**config.mk**
```make
export PLATFORM = ihp-sg13g2
export DESIGN_NAME = majority_sample_collector
export DESIGN_NICKNAME = d
export VERILOG_FILES = /design/src/rtl/majority_sample_collector.sv
export SDC_FILE = /design/constraint.sdc
export NUM_CORES = 1
export LEC_CHECK = 0
export BUFFER_PORTS_ARGS = -buffer_cell sg13g2_buf_2
export CELL_PAD_IN_SITES_DETAIL_PLACEMENT = 1
export CELL_PAD_IN_SITES_GLOBAL_PLACEMENT = 1
export CORE_MARGIN = 20
export CORE_UTILIZATION = 40
export DETAILED_ROUTE_END_ITERATION = 6
export HOLD_SLACK_MARGIN = 0.1
export PLACE_DENSITY = 0.87
export SKIP_CTS_REPAIR_TIMING = 1
export SYNTH_ARGS = -nofsm -noshare
export SYNTH_HDL_FRONTEND = slang
export SYNTH_SLANG_ARGS = --single-unit
```
**constraint.sdc**
```tcl
create_clock -name clk -period 0.9 [get_ports clk]
set_input_delay 0.27 -clock clk [delete_from_list [all_inputs] [get_ports clk]]
set_output_delay 0.27 -clock clk [all_outputs]
set_load 0.005 [all_outputs]
```
**src/rtl/majority_sample_collector.sv**
```systemverilog
// majority_sample_collector: oversamples a synchronized serial bit at a strobe rate
// and hands a NSAMP-wide window to the majority voter over valid/ready.
module majority_sample_collector #(
    parameter int DIV   = 4,
    parameter int NSAMP = 7
) (
    input  logic             clk,
    input  logic             rst_n,
    input  logic             i_start,
    input  logic             i_din,
    output logic [NSAMP-1:0] o_win_out,
    output logic             o_win_valid,
    input  logic             i_win_ready,
    output logic             o_busy,
    output logic             o_overrun
);
    localparam int CW = (DIV > 1) ? $clog2(DIV) : 1;
    localparam int IW = (NSAMP > 1) ? $clog2(NSAMP) : 1;

    typedef enum logic [1:0] {IDLE, COLLECT, VALID} state_t;

    state_t           r_state;
    logic [1:0]       r_sync;
    logic [CW-1:0]    r_cnt;
    logic [IW-1:0]    r_idx;
    logic [NSAMP-1:0] r_win;
    logic             r_busy;
    logic             r_valid;
    logic             r_overrun;

    logic w_din_s;
    logic w_strobe;
    logic w_last;
    logic w_go;

    assign w_din_s  = r_sync[1];
    assign w_strobe = (r_cnt == CW'(DIV - 1));
    assign w_last   = (r_idx == IW'(NSAMP - 1));
    // a new window may start from IDLE, or back-to-back on the edge the old one is consumed
    assign w_go     = i_start && ((r_state == IDLE) || ((r_state == VALID) && i_win_ready));

    always_ff @(posedge clk or negedge rst_n) begin
        if (!rst_n) begin
            r_state   <= IDLE;
            r_sync    <= '0;
            r_cnt     <= '0;
            r_idx     <= '0;
            r_win     <= '0;
            r_busy    <= 1'b0;
            r_valid   <= 1'b0;
            r_overrun <= 1'b0;
        end else begin
            r_sync <= {r_sync[0], i_din};
            if (w_go) begin
                r_state <= COLLECT;
                r_busy  <= 1'b1;
                r_valid <= 1'b0;
                r_win   <= '0;
                r_cnt   <= '0;
                r_idx   <= '0;
            end else begin
                case (r_state)
                    COLLECT: begin
                        r_cnt <= w_strobe ? '0 : r_cnt + 1'b1;
                        if (w_strobe) begin
                            r_win[r_idx] <= w_din_s;
                            r_idx        <= w_last ? '0 : r_idx + 1'b1;
                            if (w_last) begin
                                r_state <= VALID;
                                r_busy  <= 1'b0;
                                r_valid <= 1'b1;
                            end
                        end
                    end
                    VALID: begin
                        if (i_win_ready) begin
                            r_state <= IDLE;
                            r_valid <= 1'b0;
                        end else if (i_start) begin
                            r_overrun <= 1'b1;
                        end
                    end
                    IDLE: ;
                    default: r_state <= IDLE;
                endcase
            end
        end
    end

    assign o_win_out   = r_win;
    assign o_win_valid = r_valid;
    assign o_busy      = r_busy;
    assign o_overrun   = r_overrun;
endmodule

```
[Yosys cells after proc, flatten, opt, wreduce, memory -nomap -nowiden]
Cells that the tools add are included.
Storage, ports and cells
  register bits: 19
  bits of input ports: 5
  output and inout bits: 10
  logic and storage cells: 63
Operators by class
  add/subtract/negate cells: 2
  order comparisons: 2
  equality and inequality tests: 8
  mux-type cells: 27
  bitwise logic cells: 2
  reductions and logical operators: 14
Operators by type and width (number)
  7-bit 2-to-1 mux: 3
  2-bit 2-to-1 mux: 7
  3-bit 2-to-1 mux: 4
  4-bit AND reduction: 3
  1-bit 2-to-1 mux: 9
  3-bit != test, second input constant: 3
  7-bit bitwise mux: 1
  2-bit case mux with 3 select lines: 1
  2-bit nonzero test: 3
  2-bit equality test, second input constant: 2
  3-bit by 4-bit less-than comparator with 1-bit output, second input constant: 1
  3-bit by 1-bit adder with 3-bit output, second input constant: 1
  1-bit demux with 3-bit select: 1
  3-bit equality test, second input constant: 1
  3-bit by 1-bit greater-or-equal comparator with 1-bit output, second input constant: 1
  1-bit logical AND: 3
  3-bit AND reduction: 1
  3-bit nonzero test: 1
  2-bit by 1-bit adder with 2-bit output, second input constant: 1
  2-bit by 1-bit equality test with 1-bit output, second input constant: 1
  2-bit logical NOT: 1
  2-bit != test, second input constant: 1
  1-bit inverter: 2
  1-bit case mux with 2 select lines: 1
  2 further kinds: 2

[Depth between registers and ports, before layout]
Gate-level depths: netlist of run 1.
  depth in word-level cells: 8
  mapped depth: 4

[Worst setup path before layout of run 1]
OpenSTA, ideal clock, no wires.
  kind: flip-flop to flip-flop
  start point: register r_state[1]
  end point: register r_win[3] (netlist: o_win_out[3])
  arrival time: 0.780 ns
  required time: 0.778 ns
  setup slack: -0.002 ns
  stages on the path, launching flop included: 4
  path buffers: 0
  clock period less this slack: 0.902 ns
  path through: dfrbpq_1 -> nand2b_1 -> nor4_1 -> mux2_1
On the way
  cells in the longest elaborated chain, start to end: 6
  elaborated cells on any way between the ends: 10
Ends and longest elaborated chain
  from (decl): line 22  | state_t r_state;
  from (signal assigned): line 44  | r_state <= IDLE;
  from (signal assigned): line 55  | r_state <= COLLECT;
  from (signal assigned): line 69  | r_state <= VALID;
  2-bit equality test: line 40  | assign w_go = i_start && ((r_state == IDLE) || ((r_state == VALID) && i_win_ready));
  1-bit logical AND: line 40
  1-bit logical OR: line 40
  1-bit logical AND: line 40
  2-bit nonzero test (no line)
  2-bit AND reduction (no line)
  to (signal, indexed assignment): line 66  | r_win[r_idx] <= w_din_s;
  to (decl): line 26  | logic [NSAMP-1:0] r_win;
Several ways; a longest one is shown, not always the timed one.
A chain may end at the register's enable or synchronous reset.

[Final worst setup path of run 1]
  start point: register r_idx[2]
  end point: register r_win[3] (netlist: o_win_out[3])
On the way
  cells in the longest elaborated chain, start to end: 8
  elaborated cells on any way between the ends: 9
Ends and longest elaborated chain
  from (decl): line 25  | logic [IW-1:0] r_idx;
  from (signal assigned): line 67  | r_idx <= w_last ? '0 : r_idx + 1'b1;
  3-bit by 4-bit less-than comparator with 1-bit output (not written as such) / 3-bit by 1-bit greater-or-equal comparator with 1-bit output (equally long branches): line 66
  1-bit logical AND (not written as such): line 66
  1-bit 2-to-1 mux (not written as such): line 66
  1-bit demux with 3-bit select *: line 66
  7-bit bitwise mux *: line 66
  7-bit 2-to-1 mux *: line 65  | if (w_strobe) begin
  7-bit 2-to-1 mux *: line 62  | case (r_state)
  7-bit 2-to-1 mux *: line 54  | if (w_go) begin
Every way passes the cells marked *; elsewhere a longest branch is shown, timed or not. The select of a mux whose other input is x is not followed.

==> results.json, run 1 <==
{
  "die_x_microns": 104,
  "drc": 0,
  "grt_util_all_layers": 0.0467,
  "endpoint_kind": "flip-flop",
  "avgSynthCellArea_sq_um": 18.2,
  "synth_area_sq_um": 1660,
  "synthFlopType": "dfrbpq_1",
  "finalWorstSetupSlack_ns": -0.0591,
  "drt_wl_total_mm": 3.72,
  "peakVddDrop_uv": 5190,
  "p_leak_nw": 99.6,
  "maxCapViolations": 0,
  "reg2reg_setup_slack_ns": -0.06,
  "die_h_microns": 104,
  "yosysTopAreaCell": "dfrbpq_1",
  "wire_per_inst_microns": 26.6,
  "dpl.cell_count": 126,
  "synth-seq-area-share": 0.561,
  "wl_metal4_microns": 123,
  "drive_gt1_frac": 0.350,
  "antenna_found_initial": 0,
  "p_sw_w": 0.000839,
  "min_period_ns": 0.959,
  "first_pass_iters": 4,
  "dr_total_vias": 848,
  "fmax_mhz": 1040,
  "cts_tree": "built",
  "clock-sinks": 19,
  "cp.arrival_ns": 1.04,
  "area_growth_pct": 31.6,
  "cts_buffer_depth": 2,
  "finalCritPeriodShare": 1.07,
  "ys_warn_count": 1,
  "htree_num_levels": 2,
  "final_cell_mix": "buf_2, buf_1, dfrbpq_1, inv_1, a21oi_1",
  "ys_seq_elements": 19,
  "comb_power_share": 0.361,
  "antenna_cells": 0,
  "yosys.area.top_type_share": 0.561,
  "failed_checks": "negative setup slack",
  "dp_hpwl_mm": 2.63,
  "drv_slew": 0,
  "die-area_sq_um": 10900,
  "gr-total-overflow": 0,
  "finalSetupViolCount": 6,
  "internal_power_w": 0.00217,
  "yosysUniqueCellTypes": 23,
  "critPathKind": "flip-flop to flip-flop",
  "design.core.area_sq_um": 3860,
  "maxSlewHeadroom": 0.922,
  "dr_wl_metal3_mm": 1.49,
  "hold_path_class": "input pin to flip-flop",
  "ios": 15,
  "pwr-share-seq": 0.538,
  "swShare": 0.279,
  "cts_made_buffers": 5,
  "ant_nets": 0,
  "clkTransAtPathRegs_ns": 0.06,
  "rows": 16,
  "nets": 146,
  "clk_latency_ns": 0.19,
  "tightest_slew_ns": 0.195,
  "stdcell_count": 140,
  "port-buffer-count": 14,
  "crit_required_ns": 0.98,
  "place_congestion": 0.502,
  "min_from": "i_din",
  "wl_metal2_mm": 2.10,
  "reg2reg_from": "r_idx[2]",
  "worstHoldEndpoint": "r_sync[0]",
  "root_buffer": "buf_2",
  "hold_violations": 0,
  "drv_fanout": 0,
  "worstReg2RegEnd": "o_win_out[3]",
  "synthTopCellsByArea": "dfrbpq_1, mux2_1, a21oi_1, inv_1, nand2b_1",
  "p_per_area_nw_per_um2": 1380,
  "whs_ns": 0.159,
  "layout_commonest_cell": "buf_2",
  "grt_max_degree": 9,
  "taps": 0,
  "start_util": 0.430,
  "status": "finished with violations",
  "rr_worst_depth": 4,
  "synthCells": 91,
  "drt-initial-drc-count": 62,
  "syn-num-nets": 96,
  "crit_path_max_fanout": 6,
  "via_per_inst": 6.06,
  "grt_pass1_wl_mm": 5.49,
  "cp-start-kind": "flip-flop",
  "rsz0062_at_grt": "true",
  "skew_ns": 0.0137,
  "power_w": 0.00300,
  "grt_pass1_vias": 880,
  "worstHoldPathCells": 1,
  "p_clk_frac": 0.101
}
[final cells by class]
type | count | area, sq um
repair buffers | 46 | 415
inverters | 13 | 70.8
flip-flops and latches | 19 | 938
fillers | 273 | 1680
multi-input cells | 56 | 708
clock buffers | 5 | 45.4
clock inverters | 1 | 5.44
[cell usage after synthesis, drive strengths merged, types with 2 or more instances]
cell type,number
mux2,8
dfrbpq,19
nor2b,3
nand2b,7
a221oi,2
nor2,2
buf,3
a21oi,9
nor4,5
and2,2
or3,2
nand4,3
nor3,2
nand3b,2
o21ai,3
inv,13
[sequential cells by signal, indices dropped and copies added, names as in the netlist]
name         cells
o_busy           1
o_overrun        1
o_win_out        7
o_win_valid      1
r_cnt            2
r_idx            3
r_state          2
r_sync           2
[worst max-delay path by stage]
stage,from,end,slack [ns],cells past startpoint
detailed placement,i_start,r_idx[1],-0.09,5
global placement,i_start,r_idx[1],-0.06,5
finish,r_idx[2],o_win_out[3],-0.06,4
CTS,r_state[0],o_win_out[5],-0.09,4
floorplan,r_state[1],o_win_out[3],-0.002,3
global route,r_idx[2],o_win_out[3],-0.08,4
[power by group through the flow]
| stage | clock [W] | sequential, W | combinational (W) |
|---|---|---|---|
| final | 0.000303 | 0.00162 | 0.00108 |
| after global routing | 0.000341 | 0.00164 | 0.00119 |
| after CTS | 0.000301 | 0.00159 | 0.000859 |
| after detailed placement | 0 | 0.00161 | 0.000852 |
| after global placement | 0 | 0.00160 | 0.000807 |
| after floorplan | 0 | 0.00161 | 0.000474 |
[cell families after synthesis]
group / count (synthesis) / share of synthesized area
simple gates: 30 / 0.181
buf+inv: 16 / 0.0558
flops: 19 / 0.561
mux: 8 / 0.0875
compound gates: 16 / 0.0974
xor+xnor: 2 / 0.0175
[per-layer routing]
| metal | vias up | track usage | part of all wire |
|---|---|---|---|
| Metal1 | 428 | - | - |
| Metal2 | 394 | 0.119 | 0.56 |
| Metal3 | 24 | 0.0740 | 0.40 |
| Metal4 | 2 | 0 | 0.033 |
| Metal5 | - | 0 | 0.0027 |
[stage by stage]
| step | worst slack, ns | TNS, ns | util | instance area (sq um) |
|---|---|---|---|---|
| after floorplan | -0.00155 | -0.00160 | - | 1660 |
| after global placement | -0.0628 | -0.477 | 0.505 | 1950 |
| after detailed placement | -0.0906 | -0.923 | 0.505 | 1950 |
| after CTS | -0.0921 | -0.598 | 0.518 | 2000 |
| after global routing | -0.0830 | -0.431 | 0.565 | 2180 |
| final | -0.0591 | -0.129 | 0.565 | 2180 |
[worst max-delay path, stage by stage, from the launching register on]
cell	delay (ns)
dfrbpq_2	0.23
nand2b_1	0.14
nor4_1	0.18
buf_2	0.14
mux2_1	0.15
Power figures use the tool's default switching activity.
==> inputs of run 2 (changes only) <==
--- a/config.mk
+++ b/config.mk
@@ -8,11 +8,11 @@
 export BUFFER_PORTS_ARGS = -buffer_cell sg13g2_buf_2
 export CELL_PAD_IN_SITES_DETAIL_PLACEMENT = 1
 export CELL_PAD_IN_SITES_GLOBAL_PLACEMENT = 1
-export CORE_MARGIN = 20
-export CORE_UTILIZATION = 40
+export CORE_AREA = 20 20 83 86
 export DETAILED_ROUTE_END_ITERATION = 6
+export DIE_AREA = 0 0 103 106
 export HOLD_SLACK_MARGIN = 0.1
-export PLACE_DENSITY = 0.87
+export PLACE_DENSITY = 0.88
 export SKIP_CTS_REPAIR_TIMING = 1
 export SYNTH_ARGS = -nofsm -noshare
 export SYNTH_HDL_FRONTEND = slang
==> constraint.sdc (replaced) <==
create_clock -name clk -period 1.1 [get_ports clk]
set_input_delay 0.33 -clock clk [delete_from_list [all_inputs] [get_ports clk]]
set_output_delay 0.33 -clock clk [all_outputs]
set_load 0.005 [all_outputs]
==> run 2 against run 1 <==
Effect of this change: the flow now finishes without violations; sequential cell count did not move; first-iteration DRC count decreased by 26%; final area decreased by 12%; wire length down 17%; cell count shrank 15%; power down 28%.
==> results.json, run 2 (same netlist as run 1, synthesis figures left out) <==
{
  "maxSlewHeadroom": 0.897,
  "maxCapViolations": 0,
  "grt_max_degree": 9,
  "dp_hpwl_mm": 2.37,
  "largest_register_ffs": 7,
  "nets": 125,
  "hold_path_class": "flip-flop to flip-flop",
  "wl_metal4_microns": 78,
  "worstHoldPathCells": 0,
  "cp.arrival_ns": 1.10,
  "first_pass_iters": 4,
  "area_growth_pct": 15.6,
  "clk_latency_ns": 0.19,
  "taps": 0,
  "via_per_inst": 5.92,
  "cts_buffer_depth": 2,
  "root_buffer": "buf_2",
  "design.core.area_sq_um": 3770,
  "antenna_cells": 0,
  "clock-sinks": 19,
  "finalSetupViolCount": 0,
  "finalCritPeriodShare": 0.929,
  "rows": 16,
  "dr_wl_metal3_mm": 1.16,
  "peakVddDrop_uv": 5710,
  "layout_commonest_cell": "buf_2",
  "crit_required_ns": 1.17,
  "min_period_ns": 1.02,
  "grt_pass1_wl_mm": 4.94,
  "rr_worst_depth": 3,
  "gr-usage-metal2": 0.131,
  "reg2reg_setup_slack_ns": 0.08,
  "cts_made_buffers": 5,
  "reg2reg_from": "r_state[0]",
  "hold_violations": 0,
  "final_cell_mix": "buf_2, dfrbpq_1, inv_1, buf_1, a21oi_1",
  "grt_pass1_vias": 761,
  "fmax_mhz": 979,
  "place_congestion": 0.473,
  "ios": 15,
  "crit_path_max_fanout": 7,
  "gr-total-overflow": 0,
  "die_x_microns": 103,
  "start_util": 0.439,
  "grt_util_all_layers": 0.0441,
  "wl_metal2_mm": 1.84,
  "antenna_found_initial": 0,
  "worstReg2RegEnd": "o_win_out[5]",
  "die-area_sq_um": 10900,
  "drv_slew": 0,
  "drc": 0,
  "metal3_usage": 0.0573,
  "whs_ns": 0.192,
  "min_from": "r_sync[0]",
  "metal4_usage": 0,
  "clkTransAtPathRegs_ns": 0.06,
  "skew_ns": 0.00918,
  "port-buffer-count": 14,
  "grt_busiest_layer": "Metal2",
  "p_per_area_nw_per_um2": 1140,
  "htree_num_levels": 2,
  "p_leak_nw": 112,
  "drt-initial-drc-count": 46,
  "endpoint_kind": "flip-flop",
  "dr_total_vias": 704,
  "wire_per_inst_microns": 25.9,
  "worstHoldEndpoint": "r_sync[1]",
  "drive_gt1_frac": 0.193,
  "die_h_microns": 106,
  "drv_fanout": 0,
  "drt_wl_total_mm": 3.08,
  "cp-start-kind": "flip-flop",
  "tns_ns": 0,
  "ant_nets": 0,
  "critPathKind": "flip-flop to flip-flop",
  "status": "complete, no violations",
  "cts_tree": "built",
  "tightest_slew_ns": 0.259
}
==> run 2: final cells by class <==
type | instances | area [sq um]
Fill cell | 260 | 1860
Sequential cell | 19 | 931
Inverter | 13 | 70.8
Multi-Input combinational cell | 56 | 657
Clock inverter | 1 | 5.44
Timing Repair Buffer | 25 | 209
Clock buffer | 5 | 45.4
==> run 2: worst max-delay path: stages (launching register included) <==
cell and delay, ns:
dfrbpq_1 0.22, nand2b_1 0.23, nor4_1 0.25, mux2_1 0.21
==> run 2: how the worst max path moves through the flow <==
| stage | from | endpoint |
|---|---|---|
| 2_1_floorplan | i_start | o_busy |
| 3_3_place_gp | i_start | o_win_out[1] |
| 3_5_place_dp | i_start | o_win_out[5] |
| 4_1_cts | r_state[0] | o_win_out[3] |
| 5_1_grt | r_state[0] | o_win_out[5] |
| 6_report | r_state[0] | o_win_out[5] |
==> run 2: power by group <==
| group | internal, W | switching [W] |
|---|---|---|
| Clock | 0.0000932 | 0.000150 |
| Sequential | 0.00121 | 0.000102 |
| Combinational | 0.000298 | 0.000320 |
==> run 2: per-stage QoR <==
stage	cells	cell area, sq um	util	total power [W]	worst slack [ns]
4_1_cts	119	1900	0.502	0.00219	0.0615
3_5_place_dp	113	1850	0.489	0.00193	0.0246
6_report	119	1920	0.508	0.00218	0.0783
2_1_floorplan	91	1660	-	0.00170	0.149
5_1_grt	119	1920	0.508	0.00233	-0.0138
3_3_place_gp	113	1850	0.489	0.00191	0.0645
==> run 2: metal layers <==
layer | vias up | share of wire
Metal5 | - | 0
Metal4 | 0 | 0.025
Metal3 | 16 | 0.38
Metal2 | 302 | 0.60
Metal1 | 386 | -
==> inputs of run 3 (changes only) <==
==> constraint.sdc (replaced) <==
create_clock -name clk -period 1.15 [get_ports clk]
set_input_delay 0.345 -clock clk [delete_from_list [all_inputs] [get_ports clk]]
set_output_delay 0.345 -clock clk [all_outputs]
set_load 0.005 [all_outputs]
==> run 3 against run 2 <==
Effect of this change: worst setup slack improved by 0.015 ns; sequential share of layout area rose by 0.98 points; sequential cell count did not move; sequential power fell by 5%; die area did not move; largest power group unchanged; wire length fell by 5.8%; clock-buffer cell count did not move; first-iteration DRC count fell by 41%; cell count fell by 1.7%; via count rose by 2.4%; final area fell by 2.0%.
==> results.json, run 3 (same netlist as run 1, synthesis figures left out) <==
{
  "grt_pass1_wl_mm": 4.71,
  "seqCellArea_sq_um": 931,
  "skew_ns": 0.00389,
  "fmax_mhz": 946,
  "dp_hpwl_mm": 2.25,
  "clock-sinks": 19,
  "cts_tree": "built",
  "stdcell_count": 117,
  "finalSetupViolCount": 0,
  "cts_buffer_depth": 2,
  "tightest_slew_ns": 0.247,
  "status": "complete, no violations",
  "drv_fanout": 0,
  "fillers": 267,
  "ant_nets": 0,
  "nets": 123,
  "p_per_area_nw_per_um2": 1090,
  "root_buffer": "buf_2",
  "wire_per_inst_microns": 24.8,
  "crit_required_ns": 1.23,
  "design.core.area_sq_um": 3770,
  "pre_cts_ws_ns": 0.0490,
  "via_per_inst": 6.16,
  "drc": 0,
  "cts_made_buffers": 5,
  "cp-start-kind": "flip-flop",
  "finalWorstSetupSlack_ns": 0.0933,
  "rsz0062_at_grt": "false",
  "dpl_cell_area_sq_um": 1830,
  "maxSlewHeadroom": 0.901,
  "peakVddDrop_uv": 6690,
  "endpoint_kind": "flip-flop",
  "dr_wl_metal3_mm": 1.20,
  "area_growth_pct": 13.3,
  "taps": 0,
  "finalCritPeriodShare": 0.919,
  "htree_num_levels": 2,
  "rows": 16,
  "antenna_cells": 0,
  "clkTransAtPathRegs_ns": 0.06,
  "hold_violations": 0,
  "start_util": 0.439,
  "grt_max_degree": 9,
  "die-area_sq_um": 10900,
  "ios": 15,
  "wl_metal4_microns": 20,
  "gr-total-overflow": 0,
  "reg2reg_setup_slack_ns": 0.09,
  "die_h_microns": 106,
  "drive_gt1_frac": 0.171,
  "drv_slew": 0,
  "drt_wl_total_mm": 2.90,
  "clk_latency_ns": 0.19,
  "whs_ns": 0.203,
  "place_congestion": 0.473,
  "largest_register_ffs": 7,
  "wl_metal2_mm": 1.68,
  "multi_input_area_sq_um": 635,
  "first_pass_iters": 4,
  "tns_ns": 0,
  "final_cell_mix": "buf_2, dfrbpq_1, inv_1, a21oi_1, buf_1",
  "min_period_ns": 1.06,
  "critPathKind": "flip-flop to flip-flop",
  "hold_path_class": "flip-flop to flip-flop",
  "crit_path_max_fanout": 7,
  "cp.arrival_ns": 1.14,
  "final_area_sq_um": 1880,
  "port-buffer-count": 14,
  "grt_util_all_layers": 0.0410,
  "die_x_microns": 103,
  "dpl.cell_count": 111,
  "grt_pass1_vias": 770,
  "dr_total_vias": 721,
  "p_leak_nw": 113,
  "drt-initial-drc-count": 27,
  "maxCapViolations": 0,
  "antenna_found_initial": 0
}
## run 3: where the power goes
part	internal (W)	total, W	switching [W]
Clock	0.0000890	0.000227	0.000138
Combinational	0.000273	0.000563	0.000289
Sequential	0.00116	0.00126	0.0000995
## run 3: layout make-up
cell class,count,share of cell area
Clock inverter,1,0.00290
Timing Repair Buffer,23,0.102
Multi-Input combinational cell,56,0.338
Inverter,13,0.0376
Sequential cell,19,0.495
Clock buffer,5,0.0241
## run 3: worst paths after layout
path                       startpoint           end  depth (start not counted)
max                        r_state[0]  o_win_out[3]                          3
min                         r_sync[0]     r_sync[1]                          0
max reg2reg                r_state[0]  o_win_out[3]                          3
min reg2reg                 r_sync[0]     r_sync[1]                          0
max in group asynchronous       rst_n   o_win_valid                          2
min in group asynchronous       rst_n      r_idx[0]                          1
## run 3: worst max-delay path: stages, from the launching register on
cell and delay, ns:
dfrbpq_1 0.25, nand2b_1 0.21, nor4_1 0.28, mux2_1 0.21
## run 3: layer usage
layer   up-vias  share of wire  track usage
Metal1      380              -            -
Metal2      337           0.58        0.109
Metal3        4           0.41       0.0619
Metal4        0         0.0069            0
Metal5        -              0            0
## run 3: metrics by stage
stage | util | total power [W]
2_1_floorplan | - | 0.00163
3_3_place_gp | 0.485 | 0.00181
3_5_place_dp | 0.485 | 0.00184
4_1_cts | 0.498 | 0.00207
5_1_grt | 0.498 | 0.00218
6_report | 0.498 | 0.00205
